[src/rtl/axi_10g_ethernet_0_arp_tx_if.sv]
// Command and AXI4-Stream signals of the ARP transmitter.
// The master modport is the transmitter: it sinks commands and drives the stream.
// The slave modport is the environment around it: command source and stream sink.
interface axi_10g_ethernet_0_arp_tx_if;
  logic        cmd_valid;
  logic        cmd_ready;
  logic        cmd_op;
  logic [47:0] cmd_mac;
  logic [31:0] cmd_ip;
  logic [63:0] tx_axis_tdata;
  logic [7:0]  tx_axis_tkeep;
  logic        tx_axis_tvalid;
  logic        tx_axis_tlast;
  logic        tx_axis_tready;

  modport master (
    input  cmd_valid, cmd_op, cmd_mac, cmd_ip, tx_axis_tready,
    output cmd_ready, tx_axis_tdata, tx_axis_tkeep, tx_axis_tvalid, tx_axis_tlast
  );

  modport slave (
    output cmd_valid, cmd_op, cmd_mac, cmd_ip, tx_axis_tready,
    input  cmd_ready, tx_axis_tdata, tx_axis_tkeep, tx_axis_tvalid, tx_axis_tlast
  );
endinterface

[src/rtl/axi_10g_ethernet_0_arp_tx.sv]
// ARP reply/request frame transmitter for the 10G MAC TX path.
// Commands are queued in a small FIFO. A two-state generator walks the eight
// 64-bit beats of a 60-byte ARP frame into a registered AXI4-Stream output
// stage. That stage loads whenever it is empty or being drained, so frames
// stream back to back and no output depends combinationally on tready.
module axi_10g_ethernet_0_arp_tx #(
  parameter int CMD_FIFO_DEPTH = 4
) (
  input  logic                              aclk,
  input  logic                              areset,
  input  logic [47:0]                       local_mac,
  input  logic [31:0]                       local_ip,
  axi_10g_ethernet_0_arp_tx_if.master       bus,
  output logic                              busy,
  output logic [15:0]                       frames_sent
);

  localparam int AW    = (CMD_FIFO_DEPTH > 1) ? $clog2(CMD_FIFO_DEPTH) : 1;
  localparam int CMD_W = 81;

  typedef enum logic {IDLE, SEND} state_t;

  // Builds the whole 60-byte frame, byte n at [8n+7:8n], fields MSB first.
  function automatic logic [511:0] build_frame(
    input logic        op,
    input logic [47:0] pmac,
    input logic [31:0] pip,
    input logic [47:0] lmac,
    input logic [31:0] lip
  );
    logic [511:0] f;
    f = '0;
    for (int k = 0; k < 6; k++) begin
      f[8*k +: 8]      = op ? 8'hFF : pmac[47-8*k -: 8];
      f[8*(6+k) +: 8]  = lmac[47-8*k -: 8];
      f[8*(22+k) +: 8] = lmac[47-8*k -: 8];
      f[8*(32+k) +: 8] = op ? 8'h00 : pmac[47-8*k -: 8];
    end
    for (int k = 0; k < 4; k++) begin
      f[8*(28+k) +: 8] = lip[31-8*k -: 8];
      f[8*(38+k) +: 8] = pip[31-8*k -: 8];
    end
    f[8*12 +: 8] = 8'h08;
    f[8*13 +: 8] = 8'h06;
    f[8*14 +: 8] = 8'h00;
    f[8*15 +: 8] = 8'h01;
    f[8*16 +: 8] = 8'h08;
    f[8*17 +: 8] = 8'h00;
    f[8*18 +: 8] = 8'h06;
    f[8*19 +: 8] = 8'h04;
    f[8*20 +: 8] = 8'h00;
    f[8*21 +: 8] = op ? 8'h01 : 8'h02;
    return f;
  endfunction

  logic [CMD_W-1:0] mem [CMD_FIFO_DEPTH];
  logic [AW:0]      wr_ptr, rd_ptr;
  logic             full, empty, push, pop, load, out_ready;
  logic [CMD_W-1:0] head;

  state_t           state_q, state_d;
  logic [2:0]       beat_q, beat_d;

  logic             cur_op;
  logic [47:0]      cur_mac, cur_lmac;
  logic [31:0]      cur_ip, cur_lip;
  logic [511:0]     frame;
  logic [63:0]      beat_data;

  // ---- command queue ----
  assign empty         = (wr_ptr == rd_ptr);
  assign full          = (wr_ptr[AW] != rd_ptr[AW]) && (wr_ptr[AW-1:0] == rd_ptr[AW-1:0]);
  assign bus.cmd_ready = !full && !areset;
  assign push          = bus.cmd_valid && bus.cmd_ready;
  assign head          = mem[rd_ptr[AW-1:0]];

  // Queue storage; contents need no reset since the pointers define validity.
  always_ff @(posedge aclk) begin
    if (push) mem[wr_ptr[AW-1:0]] <= {bus.cmd_op, bus.cmd_mac, bus.cmd_ip};
  end

  // Queue pointers; reset flushes any pending commands.
  always_ff @(posedge aclk) begin
    if (areset) begin
      wr_ptr <= '0;
      rd_ptr <= '0;
    end else begin
      if (push) wr_ptr <= wr_ptr + {{AW{1'b0}}, 1'b1};
      if (pop)  rd_ptr <= rd_ptr + {{AW{1'b0}}, 1'b1};
    end
  end

  // ---- frame generator ----
  // Popped command and local addresses are frozen for the whole frame.
  always_ff @(posedge aclk) begin
    if (pop) begin
      cur_op   <= head[80];
      cur_mac  <= head[79:32];
      cur_ip   <= head[31:0];
      cur_lmac <= local_mac;
      cur_lip  <= local_ip;
    end
  end

  assign frame     = build_frame(cur_op, cur_mac, cur_ip, cur_lmac, cur_lip);
  assign beat_data = frame[{beat_q, 6'd0} +: 64];
  assign out_ready = !bus.tx_axis_tvalid || bus.tx_axis_tready;

  // Generator state register.
  always_ff @(posedge aclk) begin
    if (areset) begin
      state_q <= IDLE;
      beat_q  <= 3'd0;
    end else begin
      state_q <= state_d;
      beat_q  <= beat_d;
    end
  end

  // Next state: pop when idle, feed beats into the output stage, chain frames.
  always_comb begin
    state_d = state_q;
    beat_d  = beat_q;
    pop     = 1'b0;
    load    = 1'b0;
    case (state_q)
      IDLE: begin
        if (!empty) begin
          pop     = 1'b1;
          beat_d  = 3'd0;
          state_d = SEND;
        end
      end
      SEND: begin
        if (out_ready) begin
          load = 1'b1;
          if (beat_q == 3'd7) begin
            beat_d = 3'd0;
            if (!empty) pop = 1'b1;
            else        state_d = IDLE;
          end else begin
            beat_d = beat_q + 3'd1;
          end
        end
      end
      default: state_d = IDLE;
    endcase
  end

  // ---- output stage ----
  // Registered stream outputs: hold while stalled, reload or drain on handshake.
  always_ff @(posedge aclk) begin
    if (areset) begin
      bus.tx_axis_tvalid <= 1'b0;
      bus.tx_axis_tdata  <= '0;
      bus.tx_axis_tkeep  <= '0;
      bus.tx_axis_tlast  <= 1'b0;
    end else if (load) begin
      bus.tx_axis_tvalid <= 1'b1;
      bus.tx_axis_tdata  <= beat_data;
      bus.tx_axis_tkeep  <= (beat_q == 3'd7) ? 8'h0F : 8'hFF;
      bus.tx_axis_tlast  <= (beat_q == 3'd7);
    end else if (bus.tx_axis_tready) begin
      bus.tx_axis_tvalid <= 1'b0;
      bus.tx_axis_tlast  <= 1'b0;
    end
  end

  // Completed-frame counter, bumped on the last-beat handshake; wraps naturally.
  always_ff @(posedge aclk) begin
    if (areset) begin
      frames_sent <= 16'd0;
    end else if (bus.tx_axis_tvalid && bus.tx_axis_tready && bus.tx_axis_tlast) begin
      frames_sent <= frames_sent + 16'd1;
    end
  end

  assign busy = (state_q != IDLE) || !empty || bus.tx_axis_tvalid;

endmodule

[src/flat_wrapper.sv]
// flat-port wrapper written by rule: the top's interface ports become plain ports
module axi_10g_ethernet_0_arp_tx_flat 
#(
  parameter int CMD_FIFO_DEPTH = 4
)
  (aclk, areset, local_mac, local_ip, busy, frames_sent, bus_cmd_valid, bus_cmd_op, bus_cmd_mac, bus_cmd_ip, bus_tx_axis_tready, bus_cmd_ready, bus_tx_axis_tdata, bus_tx_axis_tkeep, bus_tx_axis_tvalid, bus_tx_axis_tlast);
  axi_10g_ethernet_0_arp_tx_if bus_i ();
  input  logic aclk;
  input  logic areset;
  input  logic [47:0] local_mac;
  input  logic [31:0] local_ip;
  output logic busy;
  output logic [15:0] frames_sent;
  input wire logic [$bits(bus_i.cmd_valid)-1:0] bus_cmd_valid;
  input wire logic [$bits(bus_i.cmd_op)-1:0] bus_cmd_op;
  input wire logic [$bits(bus_i.cmd_mac)-1:0] bus_cmd_mac;
  input wire logic [$bits(bus_i.cmd_ip)-1:0] bus_cmd_ip;
  input wire logic [$bits(bus_i.tx_axis_tready)-1:0] bus_tx_axis_tready;
  output wire logic [$bits(bus_i.cmd_ready)-1:0] bus_cmd_ready;
  output wire logic [$bits(bus_i.tx_axis_tdata)-1:0] bus_tx_axis_tdata;
  output wire logic [$bits(bus_i.tx_axis_tkeep)-1:0] bus_tx_axis_tkeep;
  output wire logic [$bits(bus_i.tx_axis_tvalid)-1:0] bus_tx_axis_tvalid;
  output wire logic [$bits(bus_i.tx_axis_tlast)-1:0] bus_tx_axis_tlast;
  assign bus_i.cmd_valid = bus_cmd_valid;
  assign bus_i.cmd_op = bus_cmd_op;
  assign bus_i.cmd_mac = bus_cmd_mac;
  assign bus_i.cmd_ip = bus_cmd_ip;
  assign bus_i.tx_axis_tready = bus_tx_axis_tready;
  assign bus_cmd_ready = bus_i.cmd_ready;
  assign bus_tx_axis_tdata = bus_i.tx_axis_tdata;
  assign bus_tx_axis_tkeep = bus_i.tx_axis_tkeep;
  assign bus_tx_axis_tvalid = bus_i.tx_axis_tvalid;
  assign bus_tx_axis_tlast = bus_i.tx_axis_tlast;
  axi_10g_ethernet_0_arp_tx #(.CMD_FIFO_DEPTH(CMD_FIFO_DEPTH)) u_core (.aclk(aclk), .areset(areset), .local_mac(local_mac), .local_ip(local_ip), .bus(bus_i), .busy(busy), .frames_sent(frames_sent));
endmodule
[config.mk]
export PLATFORM = ihp-sg13g2
export DESIGN_NAME = axi_10g_ethernet_0_arp_tx_flat
export DESIGN_NICKNAME = d
export VERILOG_FILES = /design/src/rtl/axi_10g_ethernet_0_arp_tx_if.sv /design/src/rtl/axi_10g_ethernet_0_arp_tx.sv /design/src/flat_wrapper.sv
export SDC_FILE = /design/constraint.sdc
export NUM_CORES = 1
export LEC_CHECK = 0
export ABC_AREA = 0
export BUFFER_PORTS_ARGS = -buffer_cell sg13g2_buf_2
export CAP_MARGIN = 20
export CORE_UTILIZATION = 46
export DETAILED_ROUTE_END_ITERATION = 10
export GPL_TIMING_DRIVEN = 0
export PLACE_DENSITY = 0.67
export SLEW_MARGIN = 10
export SYNTH_ARGS = -nofsm -noshare
export SYNTH_HDL_FRONTEND = slang
export SYNTH_SLANG_ARGS = --single-unit
[constraint.sdc]
create_clock -name aclk -period 1.7 [get_ports aclk]
set_input_delay 0 -clock aclk [delete_from_list [all_inputs] [get_ports aclk]]
set_output_delay 0 -clock aclk [all_outputs]
set_load 0.02 [all_outputs]
[ihp-sg13g2_excerpts/config.mk]
# Some lines of ihp-sg13g2/config.mk
# The design's config.mk overrides what is set with ?=.
export DONT_USE_CELLS += \
sg13g2_lgcp_1 \
sg13g2_sighold \
sg13g2_slgcp_1 \
sg13g2_dfrbp_2
export IO_PLACER_V ?= Metal2
export IO_PLACER_H ?= Metal3
export MIN_ROUTING_LAYER    ?= Metal2
export MAX_ROUTING_LAYER    ?= Metal5
[ihp-sg13g2_excerpts/tech.lef]
# Some lines of ihp-sg13g2/lef/sg13g2_tech.lef
LAYER Metal2
  TYPE ROUTING ;
  DIRECTION VERTICAL ;
  PITCH 0.48 ;
  WIDTH 0.20 ;
END Metal2
LAYER Metal3
  TYPE ROUTING ;
  DIRECTION HORIZONTAL ;
  PITCH 0.42 ;
  WIDTH 0.20 ;
END Metal3
LAYER Metal4
  TYPE ROUTING ;
  DIRECTION VERTICAL ;
  PITCH 0.48 ;
  WIDTH 0.20 ;
END Metal4
LAYER Metal5
  TYPE ROUTING ;
  DIRECTION HORIZONTAL ;
  PITCH 0.42 ;
  WIDTH 0.20 ;
END Metal5
# Some lines of ihp-sg13g2/lef/sg13g2_stdcell.lef
SITE CoreSite
  CLASS CORE ;
  SIZE 0.48 BY 3.78 ;
END CoreSite
[ihp-sg13g2_excerpts/setRC.tcl]
# Some lines of ihp-sg13g2/setRC.tcl
# Resistance in kohm and capacitance in pF, per um of wire. Final timing uses extracted values instead.
set_layer_rc -layer Metal2 -resistance 2.53519E-03 -capacitance 1.69121E-04
set_layer_rc -layer Metal3 -resistance 1.54329E-03 -capacitance 1.82832E-04
set_layer_rc -layer Metal4 -resistance 6.31424E-04 -capacitance 1.66454E-04
set_layer_rc -layer Metal5 -resistance 6.84051E-04 -capacitance 8.57431E-05
set_wire_rc -signal -resistance 2.07259E-03 -capacitance 1.73072E-04
set_wire_rc -clock -resistance 2.48603E-03 -capacitance 1.44812E-04
[ihp-sg13g2_excerpts/cells.lib]
/* Excerpt of the cell library that the flow read, with its values unchanged. It holds, for a
   selection of cell families, the type with the most total area after synthesis (run 1). Some cells
   of the worst setup path after layout (run 1) are included. Delay tables are given for some arcs
   of that path. The other tables are samples, cut to their first index points. Other cells,
   attributes and tables are omitted. */
/* ihp-sg13g2/lib/sg13g2_stdcell_typ_1p20V_25C.lib */
library (sg13g2_stdcell_typ_1p20V_25C) {
  delay_model : table_lookup;
  capacitive_load_unit (1,pf);
  leakage_power_unit : "1pW";
  time_unit : "1ns";
  voltage_unit : "1V";
  nom_temperature : 25;
  nom_voltage : 1.2;
  operating_conditions (sg13g2_stdcell_typ_1p20V_25C) {
    process : 1;
    temperature : 25;
    voltage : 1.2;
  }
  lu_table_template (TIMING_DELAY_7x7ds1) {
    variable_1 : input_net_transition;
    variable_2 : total_output_net_capacitance;
  }
  power_lut_template (passive_POWER_7x1ds1) {
    variable_1 : input_transition_time;
  }
  cell (sg13g2_a221oi_1) {
    area : 14.5152;
    cell_leakage_power : 157.856;
    pin (Y) {
      direction : "output";
      function : "!((A1*A2)+(B1*B2)+C1)";
    }
    pin (A1) {
      direction : "input";
      capacitance : 0.00296655;
    }
    pin (A2) {
      direction : "input";
      capacitance : 0.00300247;
    }
    pin (B1) {
      direction : "input";
      capacitance : 0.00292453;
    }
    pin (B2) {
      direction : "input";
      capacitance : 0.00302059;
    }
    pin (C1) {
      direction : "input";
      capacitance : 0.0028559;
    }
  }
  cell (sg13g2_buf_2) {
    area : 9.072;
    pin (X) {
      direction : "output";
      function : "A";
      timing () {
        related_pin : "A";
        timing_sense : positive_unate;
        timing_type : combinational;
        cell_fall (TIMING_DELAY_7x7ds1) {
          index_1 ("0.0186, 0.0966, 0.174, 0.3294, 0.6408, 1.263, 2.5074");
          index_2 ("0.001, 0.0468, 0.078, 0.1296, 0.216, 0.36, 0.6");
          values ( \
            "0.0610477, 0.122568, 0.157706, 0.215185, 0.311077, 0.470558, 0.736255", \
            "0.0973287, 0.160149, 0.195372, 0.252816, 0.348678, 0.508213, 0.773823", \
            "0.121182, 0.185907, 0.221283, 0.278717, 0.374545, 0.533945, 0.799671", \
            "0.154834, 0.224317, 0.259635, 0.317004, 0.4127, 0.572011, 0.837483", \
            "0.200369, 0.278554, 0.314848, 0.371552, 0.466412, 0.625818, 0.890958", \
            "0.25536, 0.348347, 0.386094, 0.442896, 0.537948, 0.696205, 0.961124", \
            "0.323575, 0.436744, 0.478766, 0.539276, 0.635419, 0.794093, 1.05872" \
          );
        }
      }
    }
    pin (A) {
      direction : "input";
      capacitance : 0.00261926;
    }
  }
  cell (sg13g2_buf_8) {
    area : 23.5872;
    cell_leakage_power : 692.69;
    pin (X) {
      direction : "output";
      function : "A";
    }
    pin (A) {
      direction : "input";
      capacitance : 0.00856578;
    }
  }
  cell (sg13g2_dfrbpq_1) {
    area : 48.9888;
    cell_leakage_power : 510.516;
    pin (Q) {
      direction : "output";
      function : "IQ";
      timing () {
        related_pin : "CLK";
        timing_sense : non_unate;
        timing_type : rising_edge;
        cell_fall (TIMING_DELAY_7x7ds1) {
          index_1 ("0.0186, 0.0966, 0.174, 0.3294, 0.6408, 1.263, 2.5074");
          index_2 ("0.001, 0.0234, 0.039, 0.0648, 0.108, 0.18, 0.3");
          values ( \
            "0.154285, 0.209118, 0.243731, 0.300859, 0.396453, 0.555453, 0.820278", \
            "0.191894, 0.246853, 0.281603, 0.338701, 0.434144, 0.593605, 0.857955", \
            "0.217177, 0.272107, 0.306819, 0.363899, 0.459339, 0.618299, 0.883161", \
            "0.253708, 0.308658, 0.343414, 0.400468, 0.495945, 0.654813, 0.919667", \
            "0.304544, 0.359502, 0.394272, 0.451322, 0.546755, 0.705678, 0.97054", \
            "0.373717, 0.428682, 0.463415, 0.520528, 0.615938, 0.774976, 1.03977", \
            "0.460282, 0.51517, 0.549932, 0.607023, 0.702482, 0.861511, 1.12629" \
          );
        }
      }
    }
    pin (CLK) {
      direction : "input";
      capacitance : 0.00276968;
      internal_power () {
        rise_power (passive_POWER_7x1ds1) {
          index_1 ("0.0186, 0.0966, 0.174");
          values ( \
            "0.0110468, 0.0106605, 0.0106869" \
          );
        }
      }
    }
    pin (D) {
      direction : "input";
      capacitance : 0.00141962;
    }
    pin (RESET_B) {
      direction : "input";
      capacitance : 0.00508666;
    }
    ff (IQ,IQN) {
      clear : "RESET_B'";
      clocked_on : "CLK";
      next_state : "D";
    }
  }
  cell (sg13g2_mux2_1) {
    area : 18.144;
    cell_leakage_power : 246.339;
    pin (X) {
      direction : "output";
      function : "(!S*A0)+(S*A1)";
    }
    pin (A0) {
      direction : "input";
      capacitance : 0.00278055;
    }
    pin (A1) {
      direction : "input";
      capacitance : 0.00288461;
    }
    pin (S) {
      direction : "input";
      capacitance : 0.00505031;
    }
  }
  cell (sg13g2_nor2b_1) {
    area : 9.072;
    pin (Y) {
      direction : "output";
      function : "!(A+!B_N)";
      timing () {
        related_pin : "B_N";
        timing_sense : positive_unate;
        timing_type : combinational;
        cell_fall (TIMING_DELAY_7x7ds1) {
          index_1 ("0.0186, 0.0966, 0.174, 0.3294, 0.6408, 1.263, 2.5074");
          index_2 ("0.001, 0.0234, 0.039, 0.0648, 0.108, 0.18, 0.3");
          values ( \
            "0.0589287, 0.112919, 0.147915, 0.205441, 0.3015, 0.46138, 0.72774", \
            "0.0923238, 0.147495, 0.182569, 0.240117, 0.336242, 0.49602, 0.762228", \
            "0.113054, 0.169206, 0.204346, 0.261917, 0.358008, 0.517771, 0.78403", \
            "0.141796, 0.200574, 0.23575, 0.293502, 0.38953, 0.549345, 0.81555", \
            "0.180153, 0.243676, 0.279303, 0.336598, 0.432651, 0.592597, 0.858562", \
            "0.227179, 0.300972, 0.337455, 0.394904, 0.490573, 0.650177, 0.915576", \
            "0.280666, 0.371576, 0.412031, 0.471462, 0.567971, 0.728887, 0.994759" \
          );
        }
      }
    }
    pin (A) {
      direction : "input";
      capacitance : 0.00292348;
    }
    pin (B_N) {
      direction : "input";
      capacitance : 0.00226593;
    }
  }
}
# Use of the excerpt's cells after synthesis (run 1)
[synth_cell_usage] lib_cell="dfrbpq_1" n=579 area_um2=28364.5
[synth_cell_usage] lib_cell="mux2_1" n=485 area_um2=8799.8
[synth_cell_usage] lib_cell="a221oi_1" n=82 area_um2=1190.2
[synth_cell_usage] lib_cell="buf_8" n=43 area_um2=1014.2
[synth_cell_usage] lib_cell="buf_2" n=36 area_um2=326.6
[synth_cell_usage] lib_cell="nor2b_1" n=7 area_um2=63.5
[synth_cell_usage] lib_cell="other types (28)" n=466 area_um2=6674.1
[synth_cell_usage] lib_cell="all cells" n=1698 area_um2=46433.0

# Slew, load and delay along the final worst setup path (run 1)
# Loads are pin plus wire capacitance. Wire resistance can move a delay away from a plain table lookup.
[layout_launch] path_kind="register -> register" launch_clock_arrival_ns=0.3217
[layout_arcs] lib_cell="dfrbpq_1" arc="CLK -> Q" edge_in_out="rise -> fall" wire_delay_in_ns=0.0000 input_transition_ns=0.0241 fanout=1 load_pF=0.0034 arc_delay_ns=0.1628 t_out_ns=0.4846
[layout_arcs] lib_cell="buf_2" arc="A -> X" edge_in_out="fall -> fall" wire_delay_in_ns=0.0000 input_transition_ns=0.0209 fanout=2 load_pF=0.0109 arc_delay_ns=0.0754 t_out_ns=0.5600
[layout_arcs] lib_cell="buf_2" arc="A -> X" edge_in_out="fall -> fall" wire_delay_in_ns=0.0001 input_transition_ns=0.0291 fanout=8 load_pF=0.0456 arc_delay_ns=0.1252 t_out_ns=0.6852
[layout_arcs] lib_cell="nor2b_1" arc="B_N -> Y" edge_in_out="fall -> fall" wire_delay_in_ns=0.0012 input_transition_ns=0.0823 fanout=2 load_pF=0.0072 arc_delay_ns=0.1014 t_out_ns=0.7878
[layout_arcs] lib_cell="a221oi_1" arc="B2 -> Y" edge_in_out="fall -> rise" wire_delay_in_ns=0.0000 input_transition_ns=0.0364 fanout=1 load_pF=0.0212 arc_delay_ns=0.2936 t_out_ns=1.0815
[layout_arcs] lib_cell="buf_2" arc="A -> X" edge_in_out="rise -> rise" wire_delay_in_ns=0.0005 input_transition_ns=0.3186 fanout=4 load_pF=0.0203 arc_delay_ns=0.1825 t_out_ns=1.2645
[layout_arcs] lib_cell="buf_2" arc="A -> X" edge_in_out="rise -> rise" wire_delay_in_ns=0.0003 input_transition_ns=0.0603 fanout=3 load_pF=0.0515 arc_delay_ns=0.1528 t_out_ns=1.4176
[layout_arcs] lib_cell="buf_8" arc="A -> X" edge_in_out="rise -> rise" wire_delay_in_ns=0.0003 input_transition_ns=0.1117 fanout=8 load_pF=0.0806 arc_delay_ns=0.1289 t_out_ns=1.5468
[layout_arcs] lib_cell="buf_2" arc="A -> X" edge_in_out="rise -> rise" wire_delay_in_ns=0.0036 input_transition_ns=0.0549 fanout=3 load_pF=0.0174 arc_delay_ns=0.0986 t_out_ns=1.6491
[layout_arcs] lib_cell="buf_2" arc="A -> X" edge_in_out="rise -> rise" wire_delay_in_ns=0.0002 input_transition_ns=0.0464 fanout=8 load_pF=0.0457 arc_delay_ns=0.1377 t_out_ns=1.7869
[layout_arcs] lib_cell="a221oi_1" arc="B1 -> Y" edge_in_out="rise -> fall" wire_delay_in_ns=0.0012 input_transition_ns=0.1019 fanout=1 load_pF=0.0049 arc_delay_ns=0.0971 t_out_ns=1.8852
[layout_path_end] arrival_ns=1.8852 required_time_ns=1.9021 path_slack_ns=0.0168

==> reports/results.ini, run 1 <==
[cts]
clkTransAtPathRegs_ns = 0.02
cts.sinks = 579
htreeDepth = 4
cts_made_buffers = 90
insertion_delay_ns = 0.35
clk_path_buf_depth = 3
cts_tree = built
cts_root_buf = buf_16

[floorplan]
die_w_um = 353
row_count = 83
core_area_um2 = 99500
nWellTaps = 0
dieHeight_um = 353
initial_core_util = 0.466
ios = 257
die-area_um2 = 124000

[sta]
maxSlewViolCount = 0
worst_pin_slew_ns = 0.490
fin_skew_ns = 0.0243
clock.fmax_mhz = 594
rsz0062_at_grt = yes
fin_crit_ns = 1.68
drv_fanout = 1
slew_headroom = 0.805
hold_viol = 0
finalCritPeriodShare = 0.990
finalSetupViolCount = 0

[yosys]
ys.flop_type = dfrbpq_1
yosysUniqueCellTypes = 34
ys_top_cells_by_area = dfrbpq_1 (61%), mux2_1 (19%), mux4_1 (6.6%)
netlist_area_um2 = 46400
synth-warning-count = 1
yosysTopAreaCell = dfrbpq_1
yosysTopAreaCellShare = 0.611
yosysMostFrequentCell = dfrbpq_1
synth_seq_cells = 579
synth_area_per_cell_um2 = 27.3
syn-instance-count = 1698
synth_commonest_cells = dfrbpq_1 (579), mux2_1 (485), a221oi_1 (82), mux4_1 (81), nand2_1 (60)
seq_area_frac_synth = 0.611

[detailed_routing]
routedWlPerCell_um = 37.3
num_vias = 16692
via_per_inst = 5.74
wl_metal2_mm = 51.8
drtIter0Drc = 633
routed-wl-metal4_mm = 2.08
wl_metal3_mm = 54.6
wl_mm = 108
dr.pass1.iters = 5
ant_nets = 0
drc_errors = 0

[run_status]
violations = max-fanout violations
status = finished with violations

[worst_setup_path]
critPathKind = reg -> reg
critPathMaxFanout = 8
critPathArrivalTime_ns = 1.89
cp.required_ns = 1.90
endpoint_kind = register
start_kind = register

[grt]
grt_use_total = 0.113
grt_start_max_net_pins = 17
antenna_found_initial = 0
grt_pass1_vias = 18405
overflow = 0
grt_pass1_wl_mm = 155

[power]
total_power_mw = 50.8
pwr-share-comb = 0.232
pwr-share-seq = 0.521
power_density_nw_per_um2 = 828
leakage_nw = 2920
ir_drop_v = 0.0111
switching_power_mw = 11.0
pwr-share-clk = 0.247
intPower_mw = 39.7
netSwitchingFraction = 0.217

[place]
placed_area_um2 = 53700
gp_congestion = 0.522
hpwl_mm = 85.2
port_buffers = 254

[cells_and_area]
stdcell_area_um2 = 61400
fin_nets = 3065
drive_gt1_frac = 0.181
fill_cells = 4569
synthToLayoutAreaGrowth_pct = 32.1
n_antenna_cell = 0

[min_path]
hold_path_class = in -> reg

[run]
maxCapViolCount = 0

layout make-up:
cell class	count	area, um2	share of cell area
buffer	150	2290	0.0373
clock buffer	98	4450	0.0725
tie	579	4200	0.0685
inverter	55	301	0.00491
sequential	579	28400	0.462
timing repair buffer	532	6210	0.101
multi-input combinational	913	15500	0.253
worst max-delay path, cell delays in order (launching register included):
cell	delay (ns)
dfrbpq_1	0.16
buf_2	0.08
buf_2	0.13
nor2b_1	0.10
a221oi_1	0.29
buf_2	0.18
buf_2	0.15
buf_8	0.13
buf_2	0.10
buf_2	0.14
a221oi_1	0.10
cells in the final DEF, fill, tap and decap left out, types with 57 or more instances in the layout:
| cell type | instances |
|---|---|
| mux2_1 | 485 |
| dlygate4sd3_1 | 164 |
| nand2_1 | 57 |
| buf_16 | 109 |
| tiehi | 579 |
| buf_1 | 101 |
| dfrbpq_1 | 579 |
| buf_2 | 319 |
| mux4_1 | 81 |
| a221oi_1 | 82 |
layer usage:
layer | vias up | part of all wire | global-route usage
Metal1 | 8618 | - | -
Metal2 | 7819 | 0.48 | 0.247
Metal3 | 250 | 0.50 | 0.205
Metal4 | 5 | 0.019 | 0.00252
Metal5 | - | 0.00022 | 0
final timing paths:
kind	start	end	slack (ns)	cells after the start
worst min-delay path	areset	u_core.state_q$_SDFF_PP0_	0.1	3
worst max register to register	u_core.cur_op$_DFFE_PP_	u_core.bus.tx_axis_tdata[43]$_SDFFE_PP0P_	0.02	10
worst max-delay path	u_core.cur_op$_DFFE_PP_	u_core.bus.tx_axis_tdata[43]$_SDFFE_PP0P_	0.02	10
worst min register to register	u_core.bus.tx_axis_tdata[57]$_SDFFE_PP0P_	u_core.bus.tx_axis_tdata[57]$_SDFFE_PP0P_	0.30	2
logic make-up (layout without fill, tap and decap cells):
| logic type | after synthesis | in the layout | share of synthesized area |
|---|---|---|---|
| DFF | 579 | 579 | 0.611 |
| muxes | 566 | 566 | 0.256 |
| buffers and inverters | 205 | 835 | 0.0547 |
| and+or+nand+nor | 191 | 191 | 0.0342 |
| AOI/OAI and AO/OA | 132 | 132 | 0.0365 |
| xor gates and xnor gates | 24 | 24 | 0.00750 |
| other | 1 | 579 | 0.000156 |
state kept, by name (all words and copies together) (netlist names), 2 cells and up:
register,cells
u_core.rd_ptr,3
u_core.cur_mac,48
u_core.wr_ptr,3
u_core.bus.tx_axis_tkeep,2
u_core.cur_lmac,48
u_core.frames_sent,16
u_core.bus.tx_axis_tdata,64
u_core.beat_q,3
u_core.mem,324
u_core.cur_lip,32
u_core.cur_ip,32
power groups by stage:
stage | clock [mW] | sequential, mW | combinational, mW
after floorplan | 0 | 26.0 | 7.78
after global placement | 0 | 26.4 | 10.6
after detailed placement | 0 | 26.6 | 11.2
after CTS | 12.6 | 26.5 | 11.6
after global routing | 13.0 | 26.8 | 12.6
final | 12.5 | 26.4 | 11.8
metrics by stage:
| stage | utilization | hold WS (ns) | setup TNS (ns) | setup slack [ns] | cells |
|---|---|---|---|---|---|
| 2_1_floorplan | - | 0.0864 | 0 | 0.456 | 2276 |
| 6_report | 0.616 | 0.0958 | 0 | 0.0169 | 2906 |
| 4_1_cts | 0.613 | 0.0336 | 0 | 0.000596 | 2903 |
| 5_1_grt | 0.616 | 0.0291 | -1.38 | -0.0885 | 2906 |
| 3_3_place_gp | 0.532 | 0.188 | 0 | 0.0844 | 2530 |
| 3_5_place_dp | 0.540 | 0.193 | -107.98 | -0.723 | 2641 |
repair_timing:
| item | CTS | global route |
|---|---|---|
| gates cloned | 0 | 0 |
| pin swaps | 1 | 4 |
| setup buffers | 0 | 3 |
| gates resized for setup | 56 | 60 |
| endpoints found under the setup margin | 293 | 219 |
| hold buffers | 164 | 0 |
| hold endpoints to repair | 411 | 0 |
Power figures use the tool's default switching activity.
==> inputs of run 2 (changes only) <==
==> constraint.sdc (replaced) <==
create_clock -name aclk -period 1.91 [get_ports aclk]
set_input_delay 0 -clock aclk [delete_from_list [all_inputs] [get_ports aclk]]
set_output_delay 0 -clock aclk [all_outputs]
set_load 0.02 [all_outputs]
==> run 2 against run 1 <==
The flow still finishes with violations (max-fanout violations). Routed wire length is 0.12% lower. Hold slack got worse by 0.010 ns. Combinational power decreased by 13%. Worst setup slack better by 0.026 ns. Critical endpoint unchanged. Largest power group unchanged.
==> reports/results.ini, run 2 (synthesis gave the netlist of run 1 again) <==
[detailed_routing]
wl_metal2_mm = 51.6
dr.pass1.iters = 5
routedWlPerCell_um = 37.3
wl_mm = 108
ant_nets = 0
drc_errors = 0
via_per_inst = 5.74
drtIter0Drc = 662
num_vias = 16669
routed-wl-metal4_mm = 2.15
wl_metal3_mm = 54.6

[worst_setup_path]
endpoint_kind = register
critPathMaxFanout = 8
critPathKind = reg -> reg
start_kind = register
critPathArrivalTime_ns = 2.07
cp.required_ns = 2.11

[cells_and_area]
fin_util = 0.613
final_cell_mix = dfrbpq_1 (579), tiehi (579), mux2_1 (485)
largest_register_ffs = 324
fin_nets = 3062
n_antenna_cell = 0
drive_gt1_frac = 0.169
synthToLayoutAreaGrowth_pct = 31.3

[cts]
cts_made_buffers = 90
htreeDepth = 4
cts_root_buf = buf_16
cts.sinks = 579
cts_tree = built
insertion_delay_ns = 0.35
clk_path_buf_depth = 3
clkTransAtPathRegs_ns = 0.03
cts_setup_buffers = 0

[floorplan]
core_area_um2 = 99500
nWellTaps = 0
die_w_um = 353
die-area_um2 = 124000
row_count = 83
dieHeight_um = 353
ios = 257
initial_core_util = 0.466

[sta]
fin_skew_ns = 0.0290
finalSetupViolCount = 0
finalCritPeriodShare = 0.977
hold_viol = 0
slew_headroom = 0.772
fin_ws_ns = 0.0432
rsz0062_at_grt = no
holdWs_ns = 0.0855
clock.fmax_mhz = 536
worst_pin_slew_ns = 0.571
maxSlewViolCount = 0
fin_crit_ns = 1.87
drv_fanout = 1
finalSetupTns_ns = 0

[power]
ir_drop_v = 0.0122
leakage_nw = 2930
power_density_nw_per_um2 = 737

[min_path]
hold_path_class = in -> reg

[place]
gp_congestion = 0.522
hpwl_mm = 85.2
place_ws_ns = -0.513
port_buffers = 254

[run]
maxCapViolCount = 0

[grt]
grt_pass1_vias = 18416
overflow = 0
grt_pass1_wl_mm = 155
grt_use_total = 0.113
grt_start_max_net_pins = 17
antenna_found_initial = 0

[run_status]
status = finished with violations
violations = max-fanout violations

==> run 2: cell count changes in the layout (fill, tap and decap cells not counted), sizes merged <==
cell  delta
buf      -3
==> run 2: through the flow <==
step,cells,instance area [um2],power [mW]
6_report,2903,61000,45.0
5_1_grt,2903,61000,46.5
4_1_cts,2903,60900,45.0
3_5_place_dp,2641,53700,33.6
3_3_place_gp,2530,52900,32.9
2_1_floorplan,2276,50600,30.0
==> run 2: final cells by class <==
class,instances,area (um2)
flip-flops and latches,579,28400
inverters,55,301
multi-input cells,913,15500
clock buffers,98,4450
fillers,4593,38600
repair buffers,529,5900
tie cells,579,4200
plain buffers,150,2240
==> run 2: path summary, 6_finish.rpt <==
check / start / end / slack (ns) / cells past startpoint
setup / recovery: u_core.cur_op$_DFFE_PP_ / u_core.bus.tx_axis_tdata[43]$_SDFFE_PP0P_ / 0.04 / 10
hold / removal: areset / u_core.wr_ptr[1]$_SDFFE_PP0P_ / 0.09 / 4
setup reg to reg: u_core.cur_op$_DFFE_PP_ / u_core.bus.tx_axis_tdata[43]$_SDFFE_PP0P_ / 0.04 / 10
hold reg to reg: u_core.bus.tx_axis_tdata[57]$_SDFFE_PP0P_ / u_core.bus.tx_axis_tdata[57]$_SDFFE_PP0P_ / 0.30 / 2
==> run 2: worst max-delay path, stage by stage (launching register included) <==
cell      delay, ns
dfrbpq_1       0.16
buf_2          0.07
buf_1          0.16
nor2b_1        0.12
a221oi_1       0.28
buf_2          0.18
buf_2          0.15
buf_4          0.19
buf_2          0.12
buf_1          0.19
a221oi_1       0.12
==> run 2: timing repair <==
action | CTS | global route
setup endpoints to repair | 231 | 132
hold buffers | 164 | 0
hold endpoints to repair | 411 | 0
pin swaps | 0 | 1
gates resized for setup | 19 | 23
==> run 2: per-layer routing <==
metal | GRT usage | share of wire | up-vias
Metal5 | 0 | 0.00045 | -
Metal4 | 0.00252 | 0.020 | 4
Metal3 | 0.205 | 0.50 | 271
Metal2 | 0.247 | 0.48 | 7789
Metal1 | - | - | 8605
==> run 2: power by group <==
part	internal (mW)	switching, mW
Sequential	21.9	1.61
Clock	7.45	3.70
Combinational	5.82	4.46
Total	35.2	9.77
